File: config.mk
export PLATFORM = ihp-sg13g2
export DESIGN_NAME = packet_deframer
export DESIGN_NICKNAME = d
export VERILOG_FILES = /design/src/rtl/packet_deframer.sv
export SDC_FILE = /design/constraint.sdc
export NUM_CORES = 1
export LEC_CHECK = 0
export ABC_AREA = 1
export BUFFER_PORTS_ARGS = -buffer_cell sg13g2_buf_2
export CAP_MARGIN = 10
export CELL_PAD_IN_SITES_DETAIL_PLACEMENT = 0
export CELL_PAD_IN_SITES_GLOBAL_PLACEMENT = 1
export CORE_UTILIZATION = 40
export DETAILED_ROUTE_END_ITERATION = 10
export GPL_TIMING_DRIVEN = 0
export PLACE_DENSITY = 0.79
export SLEW_MARGIN = 20
export SYNTH_ARGS = -nofsm -noshare
export SYNTH_HDL_FRONTEND = slang
export SYNTH_SLANG_ARGS = --single-unit
File: constraint.sdc
create_clock -name ipClk -period 1.55 [get_ports ipClk]
set_input_delay 0.0775 -clock ipClk [delete_from_list [all_inputs] [get_ports ipClk]]
set_output_delay 0.0775 -clock ipClk [all_outputs]
set_load 0.05 [all_outputs]
File: src/rtl/packet_deframer.sv
// UART command-path framer: hunts SYNC_BYTE, parses Dest/Src/Len header
// and emits payload bytes as a UART_PACKET stream with SoP/EoP marking.
//
// Ports:
//   ipClk      in   system clock, rising edge
//   ipReset    in   asynchronous active-low reset
//   ipRxData   in   received byte, qualified by ipRxValid
//   ipRxValid  in   one-cycle strobe per received byte
//   opRxStream out  registered payload beat plus latched header fields
//   opError    out  one-cycle pulse on inter-byte timeout abort

package uart_pkg;
    typedef struct packed {
        logic [7:0] Source;
        logic [7:0] Destination;
        logic [7:0] Length;
        logic [7:0] Data;
        logic       SoP;
        logic       EoP;
        logic       Valid;
    } UART_PACKET;
endpackage

module packet_deframer
    import uart_pkg::*;
#(
    parameter logic [7:0]  SYNC_BYTE = 8'h55,
    parameter int unsigned TIMEOUT   = 1_000_000
) (
    input  logic       ipClk,
    input  logic       ipReset,
    input  logic [7:0] ipRxData,
    input  logic       ipRxValid,
    output UART_PACKET opRxStream,
    output logic       opError
);

    localparam int TW = $clog2(TIMEOUT + 1);
    localparam logic [TW-1:0] TMO_LAST = TW'(TIMEOUT - 1);
    localparam logic [TW-1:0] TMO_MAX  = TW'(TIMEOUT);

    typedef enum logic [2:0] {
        S_SYNC,
        S_DEST,
        S_SRC,
        S_LEN,
        S_DATA
    } state_t;

    state_t        state_q;
    logic [7:0]    rem_q;
    logic [TW-1:0] tmo_q;
    logic          first_q;
    UART_PACKET    out_q;
    logic          err_q;
    logic          expire;

    // TIMEOUT idle cycles have elapsed when the counter already holds
    // TIMEOUT-1 and this cycle brings no byte either; a byte always wins.
    assign expire = (state_q != S_SYNC) && !ipRxValid
                    && (tmo_q >= TMO_LAST);

    always_ff @(posedge ipClk or negedge ipReset) begin
        if (!ipReset) begin
            state_q <= S_SYNC;
            rem_q   <= '0;
            tmo_q   <= '0;
            first_q <= 1'b0;
            out_q   <= '0;
            err_q   <= 1'b0;
        end else begin
            out_q.Valid <= 1'b0;
            out_q.SoP   <= 1'b0;
            out_q.EoP   <= 1'b0;
            err_q       <= 1'b0;

            if (state_q == S_SYNC || ipRxValid) begin
                tmo_q <= '0;
            end else if (tmo_q != TMO_MAX) begin
                tmo_q <= tmo_q + 1'b1;
            end

            if (expire) begin
                err_q   <= 1'b1;
                state_q <= S_SYNC;
                tmo_q   <= '0;
            end else if (ipRxValid) begin
                unique case (state_q)
                    S_SYNC: begin
                        if (ipRxData == SYNC_BYTE) begin
                            state_q <= S_DEST;
                        end
                    end
                    S_DEST: begin
                        out_q.Destination <= ipRxData;
                        state_q           <= S_SRC;
                    end
                    S_SRC: begin
                        out_q.Source <= ipRxData;
                        state_q      <= S_LEN;
                    end
                    S_LEN: begin
                        out_q.Length <= ipRxData;
                        rem_q        <= ipRxData;
                        first_q      <= 1'b1;
                        // Zero-length frames are dropped without output.
                        state_q <= (ipRxData == 8'd0) ? S_SYNC : S_DATA;
                    end
                    S_DATA: begin
                        out_q.Data  <= ipRxData;
                        out_q.Valid <= 1'b1;
                        out_q.SoP   <= first_q;
                        out_q.EoP   <= (rem_q == 8'd1);
                        first_q     <= 1'b0;
                        rem_q       <= rem_q - 8'd1;
                        if (rem_q == 8'd1) begin
                            state_q <= S_SYNC;
                        end
                    end
                    default: state_q <= S_SYNC;
                endcase
            end
        end
    end

    assign opRxStream = out_q;
    assign opError    = err_q;

endmodule
==> results of run 1 <==
worst reg2reg max path: cells and delay by family (launching register included):
| kind | cells | stage delay [ns] |
|---|---|---|
| AO/OA/AOI/OAI | 1 | 0.05 |
| flip-flops | 1 | 0.18 |
| AND/OR/NAND/NOR | 9 | 1.10 |
| buffers and inverters | 2 | 0.21 |
layout make-up:
class	count	share of cell area (%)
repair buffers	132	16.09
clock inverters	12	0.9163
inverters	43	3.385
clock buffers	17	5.498
plain buffers	6	1.145
flip-flops and latches	68	46.78
multi-input cells	205	26.19
Yosys cell counts:
cell | instances | area (um2)
a21o_1 | 1 | 12.70
a21oi_1 | 15 | 136.1
a22oi_1 | 3 | 32.55
buf_1 | 6 | 43.55
dfrbpq_1 | 68 | 3331
inv_1 | 43 | 234.1
mux2_1 | 1 | 18.14
nand2_1 | 48 | 348.4
nand2_2 | 2 | 21.77
nand2b_1 | 3 | 27.22
nand3_1 | 9 | 81.65
nand4_1 | 4 | 43.55
nor2_1 | 43 | 312.1
nor2_2 | 2 | 21.77
nor2b_1 | 4 | 36.29
nor3_1 | 21 | 190.5
nor3_2 | 3 | 48.99
nor4_1 | 4 | 43.55
o21ai_1 | 42 | 381.0
cell usage in the layout, fill, tap and decap left out, types with 5 or more instances in the layout:
cell type,netlist,routed
dfrbpq_1,68,66
buf_1,6,80
o21ai_1,42,42
buf_2,0,50
inv_1,43,51
a21oi_1,15,14
nand2_1,48,41
nand2_2,2,9
buf_8,0,17
nor3_2,3,11
nor2_1,43,40
nor3_1,21,13
nand3_1,9,9
nor2_2,2,5
per-layer routing:
metal   routed length, um  vias to the layer above  track usage, %  share of wire (%)
Metal1                  -                     1425               -                  -
Metal4                297                        3          0.1223                2.6
Metal3               4736                       55           10.59                 41
Metal5                  6                        -               0              0.052
Metal2               6433                     1253           18.00                 56
worst max-delay path by stage:
stage                      endpoint  depth (start not counted)  slack, ns  startpoint
after floorplan           tmo_q[18]                         10       0.06    tmo_q[0]
after global placement    tmo_q[12]                         13      -0.26    tmo_q[0]
after detailed placement  tmo_q[10]                         15      -0.41    tmo_q[0]
after CTS                 tmo_q[18]                         10      -0.07    tmo_q[2]
after global routing      tmo_q[18]                         11      -0.27    tmo_q[1]
final                     tmo_q[17]                         12      -0.12    tmo_q[1]
cells by family after synthesis:
family | count (synthesis) | synth area share [%]
buffers and inverters | 49 | 5.174
DFF | 68 | 62.09
AOI/OAI and AO/OA | 61 | 10.48
and+or+nand+nor | 143 | 21.91
muxes | 1 | 0.3382
registers in the layout, indices dropped and copies added, names as in the netlist:
register    count
first_q         1
opError         1
opRxStream     35
rem_q           8
state_q         3
tmo_q          20
per-stage QoR:
step,hold WS [ns],setup slack (ns)
2_1_floorplan,0.1745,0.05692
3_3_place_gp,0.2674,-0.2647
3_5_place_dp,0.2659,-0.4084
4_1_cts,0.02571,-0.07265
5_1_grt,0.05627,-0.2682
6_report,0.03634,-0.1206
power by group:
group | internal, mW | switching, mW
registers | 3.15 | 0.204
logic | 0.589 | 1.25
clock network | 0.800 | 0.515
what timing repair did:
| action | 4_1_cts | 5_1_grt |
|---|---|---|
| hold endpoints to repair | 4 | 0 |
| setup buffers | 33 | 40 |
| pin swaps | 14 | 15 |
| endpoints found under the setup margin | 35 | 25 |
| hold buffers | 4 | 0 |
| resized for setup | 23 | 22 |
==> run_results.csv, run 1 <==
group,metric,value,unit
status,status,"finished with violations",
status,violations,"max-fanout violations, negative setup slack",
layout,seq_area,3335,um2
die,ioPinCount,47,
layout,utilization,54.57,%
sta,worst_pin_slew,0.2855,ns
power_and_ir_drop,power.total,6.508,mW
yosys,syn_area,5365,um2
layout,drive_gt1_share,21.95,%
setup_path,ff2ff_path_depth,12,
die,dieWidth,150.8,um
drt,drt_wl_total,11470,um
global_routing,grt_first_pass_wirelength,17430,um
power_and_ir_drop,p_per_area,912.9,nW/um2
sta,period_share,107.8,%
setup_path,crit_required,1.76,ns
yosys,yosysSeqAreaShare,62.09,%
drt,detail-route-antenna-nets,0,
min_path,hold_depth,4,
setup_path,path_class,"reg2reg",
placed_design,place_area,5935,um2
layout,fin_nets,484,
setup_path,rrSetupSlack,-0.12,ns
setup_path,critPathArrivalTime,1.88,ns
setup_path,cp-end-kind,"flip-flop",
global_routing,gr-total-overflow,0,
sta,layout_setup_ws,-0.1206,ns
die,die-area,22750,um2
clock_network,htree_levels,4,
drt,vias_per_cell,5.665,
layout,insertedDiodeCount,0,
layout,multiInputGateArea,1867,um2
sta,finalSetupTns,-0.5597,ns
drt,drc,0,
yosys,ys_ff_latch,68,
die,n_tap_cell,0,
sta,max_freq,598.6,MHz
min_path,hold_path.startpoint,"ipRxValid",
layout,fillers,727,
power_and_ir_drop,peakVddDrop,10090,uV
drt,wl_per_cell,23.75,um
clock_network,clk_latency,0.33,ns
yosys,syn_nets,333,
drt,num_vias,2736,
setup_path,cpMostUsedCell,"nor3_2",
clock_network,clkSinkCount,68,
setup_path,cp_num_buf_inv,2,
sta,slew_headroom,88.61,%
job,drv_cap,0,
clock_network,clockBufferDepth,2,
global_routing,grt_antenna_before_repair,0,
setup_path,crit_fanout,4,
layout,final_cells,483,
placed_design,gp_congestion,0.4753,
setup_path,regToRegStartpoint,"tmo_q[1]",
clock_network,root_buffer,"buf_4",
setup_path,crit_chain,"nand3_1 -> nor3_2 -> nand4_1 -> buf_2 -> nor3_2 -> nand4_1 -> nor3_2 -> nand2_2 -> nor2_2 -> buf_1 -> o21ai_1 -> nor2b_1",
layout,finish.instance_area,7129,um2
clock_network,cts_made_buffers,17,
setup_path,worstReg2RegEnd,"tmo_q[17]",
die,core_area,13060,um2
power_and_ir_drop,p_leak,413.5,nW
sta,finalCriticalPeriod,1.671,ns
placed_design,dp_hpwl,7541,um
die,placementRows,30,
die,die_h,150.8,um
drt,dr.pass1.iters,4,
drt,drtIter0Drc,177,
yosys,synth_cell_types,19,
setup_path,start_kind,"flip-flop",
global_routing,grt_usage,6.966,%
global_routing,grt_max_degree,17,
yosys,ys_warn_count,1,
sta,clock_skew,0.004529,ns
setup_path,crit_family,"simple AND/OR/NAND/NOR gates",
yosys,syn_avg_cell_area,16.66,um2
layout,syn2layout_area_growth,32.87,%
setup_path,worst_path_max_delay_cell,"dfrbpq_2",
setup_path,slowest_delay,0.18,ns
sta,rsz0062_at_grt,"true",
die,start_util,41.07,%
sta,final_hold_viol_count,0,
sta,slew_viol_final,0,
sta,drv_fanout,1,
global_routing,first_global_vias,2729,
sta,setup_viol,14,
placed_design,dp.cells,389,
min_path,hold_end,"opRxStream[11]",
min_path,hp-class,"in2reg",
placed_design,port_buffers,46,
clock_network,cts_tree,"done",
yosys,syn_inst,322,
clock_network,clkTransAtPathRegs,0.03,ns
Note: power is estimated with default switching activity, not from simulation.
==> inputs of run 2 (changes only) <==
--- a/config.mk
+++ b/config.mk
@@ -10,6 +10,7 @@
 export CAP_MARGIN = 10
 export CELL_PAD_IN_SITES_DETAIL_PLACEMENT = 0
 export CELL_PAD_IN_SITES_GLOBAL_PLACEMENT = 1
+export CORE_ASPECT_RATIO = 0.8
 export CORE_UTILIZATION = 40
 export DETAILED_ROUTE_END_ITERATION = 10
 export GPL_TIMING_DRIVEN = 0
==> run 2 against run 1 <==
Effect of this change:
- the run still ends with max-fanout violations, negative setup slack unresolved
- sequential power hardly changed
- total power increased by 0.14%
- fmax up 5.4%
- first-iteration DRC count rose by 1.1%
- design area down 0.89%
- sequential share of layout area is 0.45 points higher
- worst setup slack better by 0.085 ns
- clock skew increased by 0.0043 ns
- critical path type unchanged
- largest power group unchanged
==> run_results.csv, run 2 (synthesis gave the netlist of run 1 again) <==
group,metric,value,unit
placed_design,dp_hpwl,7450,um
setup_path,start_kind,"flip-flop",
setup_path,worstReg2RegEnd,"tmo_q[18]",
setup_path,cpMostUsedCell,"nor3_2",
status,status,"finished with violations",
clock_network,root_buffer,"buf_4",
layout,final_common_cell,"dfrbpq_1",
drt,drc,0,
clock_network,cts_tree,"done",
layout,finish.instance_area,7065,um2
drt,wl_metal2,6193,um
sta,finalCriticalPeriod,1.585,ns
global_routing,first_global_vias,2724,
setup_path,rrSetupSlack,-0.04,ns
global_routing,gr-total-overflow,0,
global_routing,grt_first_pass_wirelength,17330,um
sta,layout_setup_ws,-0.03546,ns
die,die-area,22800,um2
setup_path,ff2ff_path_depth,11,
sta,drv_fanout,1,
layout,drive_gt1_share,23.82,%
sta,max_freq,630.7,MHz
global_routing,metal3_usage,10.94,%
sta,setup_viol,4,
drt,detail-route-antenna-nets,0,
sta,worst_pin_slew,0.2506,ns
die,start_util,40.71,%
layout,syn2layout_area_growth,31.69,%
drt,vias_per_cell,5.590,
drt,metal3RoutedLength,4808,um
layout,multiInputGateArea,1887,um2
die,n_tap_cell,0,
layout,fillers,752,
die,core_area,13180,um2
setup_path,regToRegStartpoint,"tmo_q[0]",
global_routing,grt_usage,6.719,%
layout,utilization,53.61,%
min_path,hold_path.startpoint,"ipRxValid",
setup_path,crit_fanout,4,
drt,wl_per_cell,23.95,um
setup_path,critPathArrivalTime,1.81,ns
global_routing,grt_antenna_before_repair,0,
placed_design,gp_congestion,0.4630,
clock_network,cts_made_buffers,17,
layout,insertedDiodeCount,0,
placed_design,port_buffers,46,
min_path,hp-class,"in2reg",
power_and_ir_drop,p_per_area,922.3,nW/um2
setup_path,crit_required,1.78,ns
sta,finalSetupTns,-0.05385,ns
drt,drtIter0Drc,179,
setup_path,path_class,"reg2reg",
die,die_h,138.6,um
drt,num_vias,2605,
drt,dr.pass1.iters,4,
setup_path,worst_path_max_delay_cell,"dfrbpq_2",
global_routing,busiest_layer,"Metal2",
setup_path,crit_chain,"nand3_1 -> nor3_2 -> nand4_1 -> nor3_2 -> nand4_1 -> buf_2 -> nor3_2 -> nand2_2 -> nor2_2 -> nand3_1 -> nor2b_1",
status,violations,"max-fanout violations, negative setup slack",
die,ioPinCount,47,
global_routing,grtUsagemetal4,0,%
min_path,hold_end,"tmo_q[1]",
sta,slew_headroom,90.00,%
clock_network,clockBufferDepth,2,
die,dieWidth,164.5,um
drt,drt_wl_total,11160,um
power_and_ir_drop,p_leak,422.1,nW
min_path,hold_depth,4,
clock_network,clk_latency,0.34,ns
sta,clock_skew,0.008810,ns
layout,seq_area,3337,um2
sta,rsz0062_at_grt,"true",
setup_path,slowest_delay,0.19,ns
sta,period_share,102.3,%
layout,fin_nets,467,
layout,mostFrequentLayoutCells,"65 x dfrbpq_1, 62 x buf_1, 51 x buf_2",
power_and_ir_drop,peakVddDrop,14940,uV
clock_network,clkSinkCount,68,
placed_design,place_area,5928,um2
sta,slew_viol_final,0,
global_routing,use_metal2,16.42,%
layout,largest_register_ffs,35,
drt,metal4_length,160,um
die,placementRows,27,
sta,final_hold_viol_count,0,
global_routing,grt_max_degree,17,
clock_network,htree_levels,4,
clock_network,clkTransAtPathRegs,0.03,ns
setup_path,cp-end-kind,"flip-flop",
job,drv_cap,0,
[run 2: layout make-up]
cell class / instances / share of cell area, %
multi-input cells: 205 / 26.71
flip-flops and latches: 68 / 47.23
clock buffers: 17 / 5.547
repair buffers: 115 / 14.95
inverters: 43 / 3.493
clock inverters: 12 / 0.9245
plain buffers: 6 / 1.156
[run 2: worst max path at each step]
stage / startpoint / to / depth (start not counted)
2_1_floorplan: tmo_q[0] / tmo_q[18] / 10
3_3_place_gp: tmo_q[0] / tmo_q[13] / 13
3_5_place_dp: tmo_q[0] / tmo_q[13] / 15
4_1_cts: tmo_q[2] / tmo_q[18] / 10
5_1_grt: tmo_q[0] / tmo_q[18] / 11
6_report: tmo_q[0] / tmo_q[18] / 11
[run 2: per-stage QoR]
step / setup WS (ns) / cells / hold slack (ns) / total power, mW
after CTS: -0.07545 / 458 / 0.003777 / 6.411
after global placement: -0.2596 / 368 / 0.2669 / 4.993
final: -0.03546 / 466 / 0.02506 / 6.516
after global routing: -0.2348 / 466 / 0.03761 / 6.805
after detailed placement: -0.4636 / 388 / 0.2656 / 5.047
after floorplan: 0.05692 / 322 / 0.1745 / 4.492
[run 2: critical path: cells and delay by family (launching register included)]
| kind | cells | cell delay [ns] |
|---|---|---|
| buffers and inverters | 1 | 0.11 |
| flip-flops | 1 | 0.19 |
| AND/OR/NAND/NOR | 10 | 1.17 |
[run 2: per-layer routing]
metal   share of wire [%]  up-vias
Metal3                 43       37
Metal5                  0        -
Metal2                 55     1180
Metal4                1.4        0
Metal1                  -     1388
[run 2: repair_timing]
action / 4_1_cts / 5_1_grt
gates resized for setup: 17 / 35
setup buffers: 42 / 17
endpoints found under the setup margin: 36 / 26
pin swaps: 12 / 21
endpoints found under the hold margin: 4 / 0
hold buffers: 4 / 0
[run 2: power breakdown]
part	internal, mW	total [mW]	switching [mW]
Combinational	0.601	1.84	1.24
Clock	0.801	1.31	0.511
Sequential	3.15	3.37	0.213
Total	4.56	6.52	1.96
==> inputs of run 3 (changes only) <==
--- a/config.mk
+++ b/config.mk
@@ -14,7 +14,8 @@
 export CORE_UTILIZATION = 40
 export DETAILED_ROUTE_END_ITERATION = 10
 export GPL_TIMING_DRIVEN = 0
-export PLACE_DENSITY = 0.79
+export PLACE_DENSITY_LB_ADDON = 0.1
+export SETUP_SLACK_MARGIN = 0.4
 export SLEW_MARGIN = 20
 export SYNTH_ARGS = -nofsm -noshare
 export SYNTH_HDL_FRONTEND = slang
==> run 3 against run 2 <==
Effect of this change:
- global-route usage about the same
- largest cell class unchanged
- critical path depth increased by 6
- final cell count increased by 1.7%
- register-to-register slack about the same
- clock power about the same
- largest power group unchanged
- highest routed layer unchanged
- the run still ends with max-fanout violations, negative setup slack unresolved
- sequential power about the same
- fmax increased by 0.47%
- worst setup slack improved by 0.0075 ns
- via count decreased by 1.2%
- sequential share of layout area decreased by 1.3 points
==> run_results.csv, run 3 (synthesis gave the netlist of run 1 again) <==
group,metric,value,unit
status,status,"finished with violations",
status,violations,"max-fanout violations, negative setup slack",
global_routing,grt_usage,6.732,%
layout,largest_register_ffs,35,
layout,syn2layout_area_growth,35.37,%
setup_path,cpMostUsedCell,"buf_1",
drt,drtIter0Drc,117,
global_routing,grt_antenna_before_repair,0,
sta,worst_pin_slew,0.2464,ns
drt,vias_per_cell,5.432,
sta,final_hold_viol_count,0,
clock_network,clkTransAtPathRegs,0.03,ns
global_routing,first_global_vias,2691,
clock_network,clockBufferDepth,2,
sta,slew_viol_final,0,
sta,layout_setup_ws,-0.02799,ns
placed_design,gp_congestion,0.4727,
drt,dr.pass1.iters,4,
setup_path,path_class,"reg2reg",
drt,metal3RoutedLength,5219,um
setup_path,cp_num_buf_inv,12,
drt,drc,0,
die,n_tap_cell,0,
power_and_ir_drop,power.total,6.608,mW
layout,fillers,768,
min_path,hold_end,"opRxStream[18]",
setup_path,crit_required,1.77,ns
setup_path,slowest_delay,0.19,ns
setup_path,cp-end-kind,"flip-flop",
layout,mostFrequentLayoutCells,"64 x dfrbpq_1, 61 x buf_1, 55 x buf_2",
min_path,hold_depth,4,
global_routing,grt_max_degree,17,
drt,num_vias,2575,
setup_path,ff2ff_path_depth,17,
placed_design,place_area,5978,um2
power_and_ir_drop,p_leak,407.5,nW
clock_network,cts_tree,"done",
die,dieWidth,164.5,um
setup_path,regToRegStartpoint,"tmo_q[0]",
die,die-area,22800,um2
setup_path,crit_chain,"nand3_1 -> nor3_2 -> nand4_1 -> buf_2 -> buf_1 -> buf_1 -> buf_1 -> buf_1 -> buf_1 -> buf_1 -> buf_1 -> buf_1 -> buf_2 -> buf_8 -> nor2_2 -> buf_1 -> nor3_1",
drt,drt_wl_total,11200,um
layout,insertedDiodeCount,0,
setup_path,crit_family,"buffers and inverters",
placed_design,dp_hpwl,7656,um
sta,finalCriticalPeriod,1.578,ns
min_path,hp-class,"in2reg",
sta,clock_skew,0.006134,ns
drt,wl_per_cell,23.63,um
setup_path,crit_fanout,2,
clock_network,htree_levels,4,
clock_network,clk_latency,0.33,ns
drt,wl_metal2,5902,um
min_path,hold_path.startpoint,"ipRxValid",
global_routing,grt_first_pass_wirelength,17130,um
drt,metal4_length,77,um
layout,drive_gt1_share,28.06,%
sta,setup_viol,2,
setup_path,critPathArrivalTime,1.80,ns
sta,drv_fanout,1,
layout,final_common_cell,"dfrbpq_1",
setup_path,rrSetupSlack,-0.03,ns
die,start_util,40.71,%
power_and_ir_drop,p_per_area,909.8,nW/um2
global_routing,gr-total-overflow,0,
setup_path,start_kind,"flip-flop",
sta,max_freq,633.7,MHz
clock_network,root_buffer,"buf_4",
die,ioPinCount,47,
layout,fin_nets,475,
power_and_ir_drop,peakVddDrop,13960,uV
clock_network,cts_made_buffers,17,
drt,detail-route-antenna-nets,0,
placed_design,dp.cells,389,
job,drv_cap,0,
setup_path,worst_path_max_delay_cell,"dfrbpq_2",
layout,final_cells,474,
die,placementRows,27,
setup_path,worstReg2RegEnd,"tmo_q[8]",
sta,rsz0062_at_grt,"true",
sta,slew_headroom,90.17,%
clock_network,clkSinkCount,68,
die,core_area,13180,um2
placed_design,port_buffers,46,
layout,finish.instance_area,7263,um2
sta,period_share,101.8,%
die,die_h,138.6,um
## run 3: layer usage
metal / global-route usage (%) / up-vias / part of all wire [%]
Metal2: 15.36 / 1151 / 53
Metal3: 11.83 / 12 / 47
Metal4: 0 / 0 / 0.69
Metal5: 0 / - / 0
Metal1: - / 1412 / -
## run 3: power breakdown
part           switching (mW)  total (mW)  internal, mW
Combinational            1.27        1.93         0.663
Clock                   0.511        1.31         0.800
Sequential              0.211        3.37          3.16
Total                    1.99        6.61          4.62
## run 3: per-stage QoR
stage | TNS (ns) | utilization, % | setup WS (ns) | hold WS [ns]
3_3_place_gp | -2.363 | 44.21 | -0.2242 | 0.2593
2_1_floorplan | 0 | - | 0.06685 | 0.1745
3_5_place_dp | -5.385 | 45.37 | -0.4255 | 0.2569
5_1_grt | -2.077 | 55.12 | -0.1523 | 0.03997
4_1_cts | -0.6593 | 51.29 | -0.1043 | 0.05082
6_report | -0.05314 | 55.12 | -0.02799 | 0.04888
## run 3: tightest hold or removal path, cell delays in order
cell and delay, ns:
buf_2 0.10, nand2_2 0.08, nand2_1 0.04, o21ai_1 0.04
## run 3: how the worst max path moves through the flow
stage | cells after the start | to | slack, ns | startpoint
floorplan | 10 | tmo_q[18] | 0.07 | tmo_q[1]
global placement | 10 | tmo_q[18] | -0.22 | tmo_q[0]
detailed placement | 15 | tmo_q[9] | -0.43 | tmo_q[0]
CTS | 11 | tmo_q[18] | -0.10 | tmo_q[2]
global route | 12 | tmo_q[18] | -0.15 | tmo_q[1]
finish | 17 | tmo_q[8] | -0.03 | tmo_q[0]
## run 3: final cells by class
class | count | area, um2 | share of cell area, %
flip-flops and latches | 68 | 3339 | 45.97
multi-input cells | 205 | 1943 | 26.75
repair buffers | 123 | 1185 | 16.31
clock buffers | 17 | 391.9 | 5.396
inverters | 43 | 257.6 | 3.547
plain buffers | 6 | 81.65 | 1.124
clock inverters | 12 | 65.32 | 0.8993
## run 3: repair_timing
item	4_1_cts	5_1_grt
setup buffers	25	27
hold endpoints to repair	4	0
endpoints found under the setup margin	62	60
hold buffers	4	0
pin swaps	11	19
resized for setup	20	47
